===== config.mk =====
export PLATFORM = ihp-sg13g2
export DESIGN_NAME = operand_entry
export DESIGN_NICKNAME = d
export VERILOG_FILES = /design/src/rtl/calc_pkg.sv /design/src/rtl/bcd_to_bin.sv /design/src/rtl/operand_entry.sv
export SDC_FILE = /design/constraint.sdc
export NUM_CORES = 1
export LEC_CHECK = 0
export ABC_AREA = 1
export BUFFER_PORTS_ARGS = -buffer_cell sg13g2_buf_2
export CORE_ASPECT_RATIO = 0.75
export CORE_MARGIN = 20
export CORE_UTILIZATION = 42
export CTS_BUF_LIST = sg13g2_buf_4 sg13g2_buf_8
export DETAILED_ROUTE_END_ITERATION = 8
export GPL_TIMING_DRIVEN = 0
export SETUP_SLACK_MARGIN = 0.1
export SYNTH_ARGS = -nofsm -noshare
export SYNTH_HDL_FRONTEND = slang
export SYNTH_SLANG_ARGS = --single-unit

===== constraint.sdc =====
create_clock -name clk -period 2 [get_ports clk]
set_clock_uncertainty 0.2 [all_clocks]
set_input_delay 0.3 -clock clk [delete_from_list [all_inputs] [get_ports clk]]
set_output_delay 0.3 -clock clk [all_outputs]
set_load 0.05 [all_outputs]

===== src/rtl/calc_pkg.sv =====
// Shared constants and state encoding for the calculator keypad path.
package calc_pkg;

   localparam logic [3:0] KEY_ENTER = 4'hA;
   localparam logic [3:0] KEY_CLEAR = 4'hB;
   localparam logic [3:0] KEY_BACK  = 4'hC;

   localparam int         DEF_WIDTH   = 8;
   localparam logic [9:0] OPERAND_MAX = 10'd255;

   typedef enum logic [1:0] {
      S_IDLE  = 2'd0,
      S_ENTRY = 2'd1,
      S_LOAD  = 2'd2,
      S_ERROR = 2'd3
   } state_t;

endpackage


===== src/rtl/bcd_to_bin.sv =====
// Three-digit BCD to 10-bit binary with an over-range flag (> OPERAND_MAX).
module bcd_to_bin
   import calc_pkg::*;
(
   input  logic [3:0] i_d2,
   input  logic [3:0] i_d1,
   input  logic [3:0] i_d0,
   output logic [9:0] o_bin,
   output logic       o_ovr
);

   logic [9:0] w_bin;

   assign w_bin = 10'(i_d2) * 10'd100
                + 10'(i_d1) * 10'd10
                + 10'(i_d0);

   assign o_bin = w_bin;
   assign o_ovr = (w_bin > OPERAND_MAX);

endmodule


===== src/rtl/operand_entry.sv =====
// Keypad operand accumulator feeding the operand register enable/data.
// OPERAND_SAT_EN: overflow clamps to 255 with a sticky err instead of ERROR.
module operand_entry
   import calc_pkg::*;
#(
   parameter int WIDTH      = DEF_WIDTH,
   parameter int MAX_DIGITS = 3
) (
   input  logic             clk,
   input  logic             rst,
   input  logic             key_valid,
   input  logic [3:0]       key_code,
   output logic [WIDTH-1:0] operand,
   output logic             load_en,
   output logic [1:0]       digit_cnt,
   output logic             err,
   output logic             busy
);

   state_t     r_state;
   state_t     w_nxt;
   logic [3:0] r_d0, r_d1, r_d2;
   logic [3:0] w_d0, w_d1, w_d2;
   logic [1:0] r_cnt, w_cnt;
   logic       r_err, w_err;
   logic       r_load;

   logic [9:0] w_held_bin;
   logic       w_held_ovr;
   logic [9:0] w_cand_bin;
   logic       w_cand_ovr;
   logic [9:0] w_clamped;
   logic       w_is_dig;
   logic       w_full;
   logic       w_unused;

   bcd_to_bin u_held (
      .i_d2  (r_d2),
      .i_d1  (r_d1),
      .i_d0  (r_d0),
      .o_bin (w_held_bin),
      .o_ovr (w_held_ovr)
   );

   // Candidate is the held value with the new key shifted in.
   bcd_to_bin u_cand (
      .i_d2  (r_d1),
      .i_d1  (r_d0),
      .i_d0  (key_code),
      .o_bin (w_cand_bin),
      .o_ovr (w_cand_ovr)
   );

   assign w_unused  = ^w_cand_bin;
   assign w_is_dig  = (key_code <= 4'd9);
   assign w_full    = (r_cnt == 2'(MAX_DIGITS));
   assign w_clamped = w_held_ovr ? OPERAND_MAX : w_held_bin;

   always_comb begin
      w_nxt = r_state;
      w_d0  = r_d0;
      w_d1  = r_d1;
      w_d2  = r_d2;
      w_cnt = r_cnt;
      w_err = r_err;
      unique case (r_state)
         S_IDLE: begin
            if (key_valid && w_is_dig) begin
               w_d0  = key_code;
               w_cnt = 2'd1;
               w_nxt = S_ENTRY;
            end else if (key_valid && key_code == KEY_ENTER) begin
               w_nxt = S_LOAD;
            end
         end
         S_ENTRY: begin
            if (key_valid && w_is_dig) begin
               if (!w_full) begin
                  if (!w_cand_ovr) begin
                     w_d2  = r_d1;
                     w_d1  = r_d0;
                     w_d0  = key_code;
                     w_cnt = r_cnt + 2'd1;
                  end else begin
`ifdef OPERAND_SAT_EN
                     w_d2  = r_d1;
                     w_d1  = r_d0;
                     w_d0  = key_code;
                     w_cnt = r_cnt + 2'd1;
                     w_err = 1'b1;
`else
                     w_err = 1'b1;
                     w_nxt = S_ERROR;
`endif
                  end
               end
            end else if (key_valid && key_code == KEY_BACK) begin
               w_d0  = r_d1;
               w_d1  = r_d2;
               w_d2  = 4'd0;
               w_cnt = r_cnt - 2'd1;
               if (r_cnt == 2'd1) w_nxt = S_IDLE;
            end else if (key_valid && key_code == KEY_CLEAR) begin
               w_d0  = 4'd0;
               w_d1  = 4'd0;
               w_d2  = 4'd0;
               w_cnt = 2'd0;
               w_err = 1'b0;
               w_nxt = S_IDLE;
            end else if (key_valid && key_code == KEY_ENTER) begin
               w_nxt = S_LOAD;
            end
         end
         S_LOAD: begin
            w_d0  = 4'd0;
            w_d1  = 4'd0;
            w_d2  = 4'd0;
            w_cnt = 2'd0;
            w_err = 1'b0;
            w_nxt = S_IDLE;
         end
         S_ERROR: begin
            if (key_valid && key_code == KEY_CLEAR) begin
               w_d0  = 4'd0;
               w_d1  = 4'd0;
               w_d2  = 4'd0;
               w_cnt = 2'd0;
               w_err = 1'b0;
               w_nxt = S_IDLE;
            end
         end
         default: w_nxt = S_IDLE;
      endcase
   end

   always_ff @(posedge clk) begin
      if (rst) begin
         r_state <= S_IDLE;
         r_d0    <= 4'd0;
         r_d1    <= 4'd0;
         r_d2    <= 4'd0;
         r_cnt   <= 2'd0;
         r_err   <= 1'b0;
         r_load  <= 1'b0;
      end else begin
         r_state <= w_nxt;
         r_d0    <= w_d0;
         r_d1    <= w_d1;
         r_d2    <= w_d2;
         r_cnt   <= w_cnt;
         r_err   <= w_err;
         r_load  <= (w_nxt == S_LOAD);
      end
   end

   assign operand   = w_clamped[WIDTH-1:0];
   assign load_en   = r_load;
   assign digit_cnt = r_cnt;
   assign err       = r_err;
   assign busy      = (r_state == S_LOAD);

endmodule


=== Word-level counts from Yosys, hierarchy flattened ===
Index checks and enable logic that the tools add are counted.

* Register bits after elaboration: 18
* Latch bits: 0
* Memory bits (writable): 0
* Output and inout bits: 13
* Logic and storage cells: 86
* Input bits: 7
* Memories kept: 0
* ROM bits: 0

* Add/sub/neg operators: 6
* Equal/unequal tests: 14
* Reductions and logical operators: 9
* Muxes and demuxes: 43
* Shift operators: 0
* Multipliers: 4
* Bitwise gates (word level): 0
* Div/mod/pow operators: 0
* Magnitude comparators: 3

{| class="wikitable"
|+ Operator list
! operator !! count
|-
| $mux 4 || 16
|-
| $mux 2 || 15
|-
| $pmux 4 s3 || 2
|-
| $add 10x4->10 || 2
|-
| $add 10x8->10 || 2
|-
| $gt 10x8->1 const B || 2
|-
| $mul 4x5->8 const B || 2
|-
| $pmux 2 s4 || 2
|-
| $pmux 4 s4 || 1
|-
| $mul 4x3->7 const B || 2
|-
| $eq 4x4->1 const B || 3
|-
| $ne 3x3->1 const B || 4
|-
| $eq 2x2->1 const B || 4
|-
| $mux 8 || 1
|-
| $reduce_and 3->1 || 2
|-
| $mux 1 || 5
|-
| $eq 2x1->1 const B || 2
|-
| $le 4x4->1 const B || 1
|-
| $logic_and 1x1->1 || 4
|-
| $reduce_and 4->1 || 1
|-
| $pmux 1 s3 || 1
|-
| $reduce_bool 3->1 || 1
|-
| $add 2x1->2 const B || 1
|-
| $logic_not 2->1 || 1
|-
| 2 further kinds || 2
|}

=== Depth between registers and ports, before layout ===
Gate-level depths: netlist (run 1).

* Depth after elaboration: 9
* Depth in mapped cells: 22
* Mapped depth without buffers: 22

=== Hierarchy ===
A second synthesis (run 1) with hierarchy kept.

* Cell total of the unflattened synthesis: 397
* Area, all modules: 4213.0 µm²

{| class="wikitable"
|+ Modules (own cells, without submodules)
! module !! cells each !! times used !! area an instance (µm²) !! seq. area each (µm²)
|-
| operand_entry || 189 || 1 || 2275.2 || 881.8
|-
| bcd_to_bin || 104 || 2 || 968.9 || 0.0
|}

=== Least setup slack after synthesis (run 1) ===
Ideal clock, no wire load.

* Kind: register to output
* From: reg r_d1[3]
* To: out operand[0]
* Buffers on the path: 2
* Cell stages (with the launch flop): 16
* Slack: -0.233 ns
* Data required time: 1.500 ns
* Arrival: 1.733 ns
* Cell sequence: dfrbpq_1 > buf_16 > xnor2_1 > xnor2_1 > xnor2_1 > xnor2_1 > o21ai_1 > nand2_1 > nand2_2 > nand2_2 > nand2_2 > nand2_2 > nand3_1 > nand3_1 > buf_8 > nand3_1

* Word-level cells in the longest chain between the ends: 5

{| class="wikitable"
|+ RTL lines
! item !! line !! text
|-
| start: declaration || operand_entry.sv:22 || <nowiki>logic [3:0] r_d0, r_d1, r_d2;</nowiki>
|-
| start signal: assignment || operand_entry.sv:148 || <nowiki>r_d1 <= w_d1;</nowiki>
|-
| $mul 4x3->7 || bcd_to_bin.sv:15 || <nowiki>+ 10'(i_d1) * 10'd10</nowiki>
|-
| $add 10x8->10 || bcd_to_bin.sv:15 ||
|-
| $add 10x4->10 || bcd_to_bin.sv:16 || <nowiki>+ 10'(i_d0);</nowiki>
|-
| $gt 10x8->1 || bcd_to_bin.sv:19 || <nowiki>assign o_ovr = (w_bin > OPERAND_MAX);</nowiki>
|-
| $mux 8 || operand_entry.sv:57 || <nowiki>assign w_clamped = w_held_ovr ? OPERAND_MAX : w_held_bin;</nowiki>
|-
| end: declaration || operand_entry.sv:13 || <nowiki>output logic [WIDTH-1:0] operand,</nowiki>
|}

No other way between the ends.

=== Worst setup path after layout (run 1) ===
* From: reg r_d1[3]
* To: out operand[4]

* Word-level cells in the longest chain between the ends: 5

{| class="wikitable"
|+ RTL lines
! item !! line
|-
| $mul 4x3->7 (*) || bcd_to_bin.sv:15
|-
| $add 10x8->10 (*) || bcd_to_bin.sv:15
|-
| $add 10x4->10 (*) || bcd_to_bin.sv:16
|-
| $gt 10x8->1 || bcd_to_bin.sv:19
|-
| $mux 8 (*) || operand_entry.sv:57
|}

Mark *: on every way between the ends. The rest lies on a longest branch, timed or not.

==> impl_metrics.csv, run 1 <==
group,metric,value,unit
outcome,status,"finished, violations left",
outcome,violations,"setup timing",
route,drc,0,
setup_path,cp_cell_sequence,"buf_16 > buf_16 > xnor2_1 > xnor2_1 > xnor2_1 > xnor2_1 > buf_1 > buf_1 > buf_1 > buf_1 > buf_1 > buf_1 > buf_1 > buf_1 > xnor2_1 > nand3_1 > buf_8",
die,tap_cells,0,
sta,timing.hold.ws,0.102,ns
worst_hold_path,hold_class,"primary input to flip-flop",
setup_path,critical_path.max_stage_delay,0.21,ns
pwr,p_leak,0.257,uW
yosys,yosysMostFrequentCell,"nand2_1",
yosys,synthTopCellsByArea,"dfrbpq_1 21%, nand2_1 15%, nand3_1 9.0%",
setup_path,r2r_setup_slack,-0.16,ns
sta,period_needed,2.49,ns
sta,drv_slew,0,
setup_path,cp_common_cell,"buf_1",
worst_hold_path,hp-start,"rst",
yosys,synth_seq_area_share,0.214,
setup_path,cp.depth,17,
flow_run,maxCapViolations,0,
pwr,power,1010,uW
route,vias_per_cell,5.60,
yosys,syn_avg_cell_area,10.9,um2
clock_tree,htreeDepth,2,
clock_tree,cts.sinks,18,
sta,setup-tns-final,-5.36,ns
route,firstDrtPassIters,4,
die,io_pins,20,
grt,gr-usage-all-layers,0.0680,
yosys,ys_types,32,
worst_hold_path,hold_depth,2,
setup_path,path_max_fanout,2,
die,core,9030,um2
yosys,synth-seq-cells,18,
place,place_congestion,0.480,
setup_path,regToRegStartpoint,"r_d0[2]",
yosys,synth_compound_area_frac,0.175,
pwr,vdd_ir_drop_max,3650,uV
die,initial_utilization,0.455,
grt,grt_max_degree,9,
route,totalWireLength,9740,um
yosys,ys.flop_type,"dfrbpq_1",
place,place_area,4480,um2
setup_path,worstPathArrival,1.99,ns
grt,antenna_found_initial,0,
yosys,syn_inst,378,
grt,grt_pass1_vias,2658,
place,dp_hpwl,7200,um
clock_tree,clockBufferDepth,2,
yosys,yosysWarnings,1,
setup_path,crit_family,"buffers and inverters",
clock_tree,insertion_delay,0.19,ns
clock_tree,path_clk_slew,0.04,ns
finish,drive_gt1_frac,0.220,
route,wl_per_cell,20.4,um
setup_path,critical_path_class,"flip-flop to primary output",
sta,max_freq,402,MHz
setup_path,r2r_cells,21,
yosys,synth-simple-area-share,0.406,
route,drt_iter0_markers,121,
clock_tree,numCtsBuffers,5,
grt,grt_pass1_wl,15700,um
yosys,yosys.area.top_type,"dfrbpq_1",
worst_hold_path,hold_end,"err",
sta,worst_pin_slew,0.404,ns
die,die_h,126,um
setup_path,cp_slowest_cell,"dfrbpq_2",
yosys,synthMuxAreaShare,0,
die,rows,21,
setup_path,cp_num_buf_inv,11,
yosys,synth_top_area_share,0.214,
sta,drv_fanout,0,
finish,postLayoutCellArea,5380,um2
place,dp.cells,424,
yosys,synth_comb_area_leader,"simple AND/OR/NAND/NOR gates",
clock_tree,cts_tree,"done",
sta,relSlewSlack,0.839,
pwr,power_density,188,nW/um2
finish,antenna_cells,0,
finish,fin_nets,485,
yosys,synth_xor_area_frac,0.0989,
sta,setup_ws,-0.490,ns
setup_path,r2r_end,"r_d2[2]",
place,portBuffers,19,
sta,period_share,1.24,
die,dieArea,19400,um2
setup_path,worst_setup_path_start_kind,"flip-flop",
finish,layout.cells.non_filler,478,
clock_tree,cts_hold_buffers,0,
yosys,post_synth_most_frequent_cells,"86 x nand2_1, 41 x nand3_1, 38 x nor2_1",
setup_path,worstSetupEndpointType,"primary output",
route,ant_nets,0,
sta,setup_viol,23,
die,die_w,154,um
grt,overflow,0,
sta,hold_viol,0,
yosys,synth_area,4110,um2
route,vias,2678,
clock_tree,clock_tree.root_cell,"buf_4",
sta,rsz0062_at_grt,"yes",
setup_path,critPathRequiredTime,1.50,ns
finish,syn_to_final_growth,30.8,%
## where the power goes
part | switching, uW | total (uW) | internal (uW)
registers | 13.2 | 520 | 507
clock network | 95.9 | 191 | 95.1
logic | 179 | 300 | 121
total | 288 | 1010 | 724
## routing by layer
| metal | GRT usage | up-vias | wire, um |
|---|---|---|---|
| Metal3 | 0.120 | 47 | 4690 |
| Metal5 | 0 | - | 0 |
| Metal4 | 0 | 0 | 172 |
| Metal1 | - | 1429 | - |
| Metal2 | 0.156 | 1202 | 4880 |
## metrics by stage
step           utilization  worst slack, ns
4_1_cts              0.566           -0.442
3_5_place_dp         0.496           -0.532
2_1_floorplan            -           -0.179
6_report             0.595           -0.490
5_1_grt              0.595           -0.653
3_3_place_gp         0.488           -0.320
## sequential cells by signal, summed over array words and instances (netlist names)
signal / count
digit_cnt: 2
r_d1: 4
load_en: 1
r_state: 2
r_d2: 4
r_d0: 4
err: 1
## final cells by class
class	instances	area [um2]
fill	542	3650
sequential	18	893
timing repair buffer	76	884
clock buffer	5	72.6
tie	18	131
buffer	12	225
clock inverter	2	10.9
multi-input combinational	307	2910
inverter	40	249
## placed cells by master (no fill, tap or decap)
master    instances
xnor2_1          23
nor2b_2           1
nand4_1           1
nand2b_1          5
buf_16            4
xor2_1            5
o21ai_1          31
nand2_1          70
nor3_1            4
nor2b_1           4
nand2b_2          2
a21oi_1          27
dfrbpq_2          6
inv_4             2
inv_2             4
tiehi            18
inv_1            35
buf_4             7
nand3_1          41
nor3_2            1
buf_1            51
or2_1             1
buf_2            14
dfrbpq_1         12
a221oi_1          1
nor2_1           32
inv_8             1
nand2_2          31
buf_8            17
a21oi_2           8
and2_1            3
a21o_1            1
nor2_2            7
a22oi_1           8
## cell families after synthesis
kind of cell / after synthesis
AO/OA/AOI/OAI: 76
buffers and inverters: 52
XOR/XNOR: 28
other: 1
flip-flops: 18
AND/OR/NAND/NOR: 203
## worst max path at each step
| stage | startpoint | to | slack (ns) |
|---|---|---|---|
| 6_report | r_d1[3] | operand[4] | -0.49 |
| 5_1_grt | r_d1[3] | operand[1] | -0.65 |
| 4_1_cts | r_d1[3] | operand[5] | -0.44 |
| 3_5_place_dp | r_d1[2] | operand[0] | -0.53 |
| 3_3_place_gp | r_d0[2] | operand[0] | -0.32 |
| 2_1_floorplan | r_d1[3] | operand[0] | -0.18 |
## what timing repair did
item,CTS,global route
resized for setup,57,27
pin swaps,7,21
setup buffers,32,15
endpoints found under the hold margin,0,0
endpoints found under the setup margin,24,24
Power figures use the tool's default switching activity.
==> run 2: changes to the inputs <==
Settings changed: CORE_UTILIZATION 42 to 55, PLACE_DENSITY set to 0.77.
==> run 2 against run 1 <==
Compared with the run above:
- the run still ends with setup timing unresolved
- via count increased by 4.5%
- register-to-register slack improved by 0.03 ns
- cell area increased by 1.0%
- utilization increased by 17 points
- combinational power increased by 3%
- global-route usage increased by 1.5 points
- clock power decreased by 3%
- maximum frequency decreased by 1.1%
- non-clock buffer count increased by 3
- first-iteration DRC count increased by 110%
- critical path type unchanged
==> impl_metrics.csv, run 2 (synthesis results as in run 1) <==
group,metric,value,unit
sta,hold_viol,0,
sta,drv_fanout,0,
setup_path,worstSetupEndpointType,"primary output",
die,io_pins,20,
route,wl_per_cell,20.7,um
finish,fillCellCount,335,
place,dp_hpwl,7100,um
route,vias,2799,
die,core,7140,um2
grt,gr-usage-all-layers,0.0832,
pwr,power_density,187,nW/um2
finish,reg.largest.list,"r_d0 (4), r_d1 (4), r_d2 (4)",
finish,fin_nets,488,
setup_path,regToRegStartpoint,"r_d1[3]",
setup_path,cp_cell_sequence,"buf_16 > buf_16 > xnor2_1 > xnor2_1 > xnor2_1 > xnor2_1 > o21ai_1 > buf_1 > buf_1 > buf_1 > buf_1 > buf_1 > buf_1 > buf_1 > xnor2_1 > nand3_1 > buf_4",
setup_path,r2r_cells,19,
route,firstDrtPassIters,4,
sta,setup-tns-final,-5.18,ns
clock_tree,clockBufferDepth,2,
route,wl_metal4,670,um
finish,final_common_cell,"nand2_1",
setup_path,crit_family,"buffers and inverters",
finish,mostFrequentLayoutCells,"66 x nand2_1, 49 x buf_1, 41 x nand3_1, 35 x nand2_2, 34 x inv_1",
clock_tree,cts.sinks,18,
sta,period_share,1.26,
die,die_h,115,um
grt,antenna_found_initial,0,
sta,relSlewSlack,0.855,
clock_tree,path_clk_slew,0.04,ns
die,rows,19,
setup_path,cp.depth,17,
clock_tree,numCtsBuffers,5,
sta,timing.hold.ws,0.107,ns
route,drc,0,
setup_path,cp_slowest_cell,"dfrbpq_2",
sta,period_needed,2.52,ns
setup_path,critical_path.max_stage_delay,0.21,ns
sta,max_freq,397,MHz
setup_path,startpoint,"r_d1[3]",
place,portBuffers,19,
place,dp.cells,424,
die,initial_utilization,0.576,
setup_path,critPathRequiredTime,1.50,ns
route,vias_per_cell,5.82,
route,totalWireLength,9960,um
finish,syn_to_final_growth,32.1,%
clock_tree,cts_hold_buffers,0,
grt,overflow,0,
place,place_congestion,0.487,
die,tap_cells,0,
setup_path,worst_setup_path_start_kind,"flip-flop",
finish,drive_gt1_frac,0.247,
place,dpl_worst_slack,-0.520,ns
outcome,violations,"setup timing",
sta,worst_pin_slew,0.362,ns
sta,setup_ws,-0.518,ns
setup_path,cp_common_cell,"buf_1",
die,dieArea,16100,um2
sta,setup_viol,23,
clock_tree,insertion_delay,0.19,ns
worst_hold_path,hp-start,"rst",
finish,antenna_cells,0,
sta,rsz0062_at_grt,"yes",
sta,drv_slew,0,
die,die_w,140,um
setup_path,worstPathArrival,2.02,ns
clock_tree,htreeDepth,2,
setup_path,critical_path_class,"flip-flop to primary output",
route,drt_iter0_markers,253,
pwr,vdd_ir_drop_max,5270,uV
setup_path,cp_num_buf_inv,10,
pwr,p_leak,0.147,uW
route,wl_metal3,4440,um
clock_tree,clock_tree.root_cell,"buf_4",
worst_hold_path,hold_class,"primary input to flip-flop",
route,wl_metal2,4810,um
clock_tree,cts_tree,"done",
flow_run,maxCapViolations,0,
grt,grt_max_degree,9,
grt,grt_pass1_wl,15400,um
route,ant_nets,0,
worst_hold_path,hold_depth,2,
finish,layout.cells.non_filler,481,
grt,grt_pass1_vias,2670,
setup_path,path_max_fanout,2,
outcome,status,"finished, violations left",
==> run 2: cell count changes in the layout (fill, tap and decap cells not counted), moves of 2 or more <==
cell     delta
a21oi_1     -2
a21oi_2     +2
buf_1       -2
buf_2       +3
buf_8       +2
nand2_1     -4
nand2_2     +4
nor2_1      -2
nor2_2      +2
==> run 2: path summary, 6_finish.rpt <==
kind,endpoint,slack [ns]
setup / recovery,operand[5],-0.52
hold / removal,digit_cnt[1],0.11
setup reg to reg,r_d0[3],-0.13
hold reg to reg,err,0.13
==> run 2: stage by stage <==
step	total power (uW)	area, um2	util
floorplan	701	4240	-
global placement	754	4410	0.618
detailed placement	763	4480	0.628
CTS	985	5060	0.709
global route	1070	5430	0.761
finish	1020	5430	0.761
==> run 2: final cells by class <==
type,instances,area (um2),area share
buffer,12,225,0.0414
clock buffer,5,72.6,0.0134
clock inverter,2,10.9,0.00200
inverter,40,243,0.0448
multi-input combinational,307,2940,0.542
sequential,18,893,0.164
tie,18,131,0.0240
timing repair buffer,79,913,0.168
==> run 2: report_power, final <==
part           switching [uW]  internal [uW]
sequential               13.5            508
clock                    89.9           94.9
combinational             183            127
==> run 2: routing by layer <==
metal	global-route usage	share of wire	vias up
Metal1	-	-	1432
Metal2	0.204	0.48	1244
Metal3	0.137	0.45	118
Metal4	0.00214	0.067	5
Metal5	0	0.0037	-
==> run 2: what timing repair did <==
item	4_1_cts	5_1_grt
pin swaps	9	36
endpoints found under the setup margin	24	24
resized for setup	48	44
setup buffers	31	19
endpoints found under the hold margin	0	0
==> run 3: changes to the inputs <==
Settings changed: CORE_MARGIN 20 to not set, CORE_UTILIZATION 55 to 57, PLACE_DENSITY 0.77 to 0.79.
==> run 3 against run 2 <==
Compared with the run above:
- non-clock buffer count fell by 4
- total power fell by 1.6%
- sequential cell count did not move
- final cell count fell by 0.83%
- worst hold slack got worse by 0.020 ns
- register-to-register slack improved by 0.07 ns
- die area fell by 10%
- highest routed layer unchanged
- the flow still finishes with violations (setup timing)
- routed wire length fell by 2.2%
- count of clock-buffer cells in the layout did not move
- setup slack got worse by 0.0056 ns
- sequential share of layout area rose by 0.30 points
- global-route usage rose by 0.90 points
==> impl_metrics.csv, run 3 (synthesis results as in run 1) <==
group,metric,value,unit
outcome,status,"finished, violations left",
outcome,violations,"setup timing",
place,dp_hpwl,6910,um
die,rows,19,
finish,postLayoutCellArea,5350,um2
grt,grt_max_degree,9,
grt,grt_pass1_wl,15700,um
clock_tree,htreeDepth,2,
finish,antenna_cells,0,
sta,worst_pin_slew,0.364,ns
route,wl_per_cell,20.4,um
route,totalWireLength,9740,um
route,firstDrtPassIters,4,
grt,antenna_found_initial,0,
finish,mostFrequentLayoutCells,"71 x nand2_1, 49 x buf_1, 41 x nand3_1, 35 x inv_1",
grt,grt_pass1_vias,2708,
clock_tree,insertion_delay,0.19,ns
setup_path,regToRegStartpoint,"r_d0[2]",
sta,hold_viol,0,
pwr,power_frac_comb,0.296,
setup_path,worstSetupEndpointType,"primary output",
setup_path,critPathRequiredTime,1.50,ns
setup_path,worstPathArrival,2.02,ns
place,place_area,4480,um2
clock_tree,numCtsBuffers,5,
worst_hold_path,hold_depth,2,
die,tap_cells,0,
finish,fin_nets,484,
die,io_pins,20,
setup_path,worst_setup_path_start_kind,"flip-flop",
flow_run,maxCapViolations,0,
pwr,switchingPower,281,uW
die,initial_utilization,0.588,
finish,final_common_cell,"nand2_1",
finish,fillCellCount,340,
clock_tree,cts_tree,"done",
route,drc,0,
place,portBuffers,19,
sta,drv_slew,0,
sta,setup_ws,-0.524,ns
pwr,power_frac_seq,0.522,
grt,grtUsagemetal4,0.000638,
sta,rsz0062_at_grt,"yes",
route,ant_nets,0,
pwr,power_density,187,nW/um2
setup_path,path_max_fanout,8,
grt,overflow,0,
pwr,pwr-share-clk,0.182,
clock_tree,path_clk_slew,0.04,ns
place,place_congestion,0.466,
clock_tree,clockBufferDepth,2,
pwr,p_leak,0.142,uW
setup_path,r2r_cells,17,
grt,gr-usage-all-layers,0.0922,
sta,relSlewSlack,0.855,
grt,grt.metal2_usage,0.224,
sta,period_share,1.26,
route,drt_iter0_markers,220,
worst_hold_path,hp-start,"rst",
setup_path,r2r_end,"r_d2[2]",
die,die_h,109,um
finish,reg.largest.list,"r_d0 (4), r_d1 (4), r_d2 (4)",
route,vias_per_cell,5.95,
route,vias,2840,
finish,syn_to_final_growth,30.0,%
setup_path,critical_path_class,"flip-flop to primary output",
sta,drv_fanout,0,
sta,period_needed,2.52,ns
die,core,7000,um2
sta,max_freq,396,MHz
sta,setup_viol,22,
pwr,switching_share,0.281,
sta,setup-tns-final,-4.49,ns
clock_tree,clock_tree.root_cell,"buf_4",
worst_hold_path,hold_end,"digit_cnt[1]",
clock_tree,cts.sinks,18,
grt,busiest_layer,"Metal2",
worst_hold_path,hold_class,"primary input to flip-flop",
die,dieArea,14400,um2
die,die_w,133,um
finish,drive_gt1_frac,0.224,
setup_path,r2r_setup_slack,-0.06,ns
pwr,vdd_ir_drop_max,4170,uV
clock_tree,cts_hold_buffers,0,
pwr,p_int,719,uW
grt,metal3_usage,0.152,
[run 3: changes by cell type in the layout (fill, tap and decap cells not counted), moves of 2 or more]
cell	change
buf_8	-3
a21oi_1	+2
buf_4	-2
nand2_2	-5
nand2_1	+5
a21oi_2	-2
[run 3: routing by layer]
layer / vias up / wire length, um
Metal3: 139 / 4430
Metal2: 1278 / 4650
Metal4: 2 / 642
Metal5: - / 13
Metal1: 1421 / -
[run 3: what timing repair did]
action	4_1_cts	5_1_grt
setup buffers	32	14
resized for setup	65	18
pin swaps	10	16
endpoints found under the hold margin	0	0
endpoints found under the setup margin	24	24
[run 3: layout make-up]
| cell class | instances | area, um2 | share of cell area |
|---|---|---|---|
| buffer | 12 | 210 | 0.0394 |
| clock buffer | 5 | 72.6 | 0.0136 |
| clock inverter | 2 | 10.9 | 0.00204 |
| inverter | 40 | 241 | 0.0451 |
| multi-input combinational | 307 | 2910 | 0.545 |
| sequential | 18 | 894 | 0.167 |
| tie | 18 | 131 | 0.0244 |
| timing repair buffer | 75 | 873 | 0.163 |
[run 3: power groups by stage]
stage,clock [uW],combinational (uW),sequential (uW)
final,183,296,522
after global routing,208,324,522
after CTS,190,281,521
after detailed placement,0,239,524
after global placement,0,228,524
after floorplan,0,174,527
[run 3: worst max path at each step]
stage | start | endpoint | slack, ns | cells after the start
floorplan | r_d1[3] | operand[0] | -0.18 | 15
global placement | r_d0[2] | operand[0] | -0.29 | 17
CTS | r_d1[3] | operand[5] | -0.43 | 17
detailed placement | r_d1[2] | operand[5] | -0.50 | 21
global route | r_d1[2] | operand[6] | -0.67 | 20
finish | r_d1[2] | operand[7] | -0.52 | 22
[run 3: metrics by stage]
stage / utilization / setup WS, ns / hold WS [ns] / total power (uW) / instances
final: 0.764 / -0.524 / 0.0869 / 1000 / 477
after global routing: 0.764 / -0.675 / 0.0812 / 1050 / 477
after CTS: 0.736 / -0.433 / 0.0859 / 992 / 463
after detailed placement: 0.640 / -0.501 / 0.109 / 763 / 424
after global placement: 0.630 / -0.295 / 0.104 / 752 / 414
after floorplan: - / -0.179 / 0.134 / 701 / 395
[run 3: critical path, stage by stage, from the launching register on]
cell and delay [ns]:
dfrbpq_2 0.19, buf_8 0.08, buf_8 0.09, inv_4 0.05
nand2_2 0.08, nand2_2 0.06, nand2_2 0.06, nand3_1 0.06
nand2_2 0.09, nand2_2 0.05, a21oi_2 0.07, o21ai_1 0.15
nand2_1 0.09, nand2_2 0.04, nand2_2 0.05, nand2_2 0.04
nand2_2 0.05, nand3_1 0.06, nand2_1 0.07, nand2_2 0.08
buf_1 0.09, nand3_1 0.11, buf_8 0.12
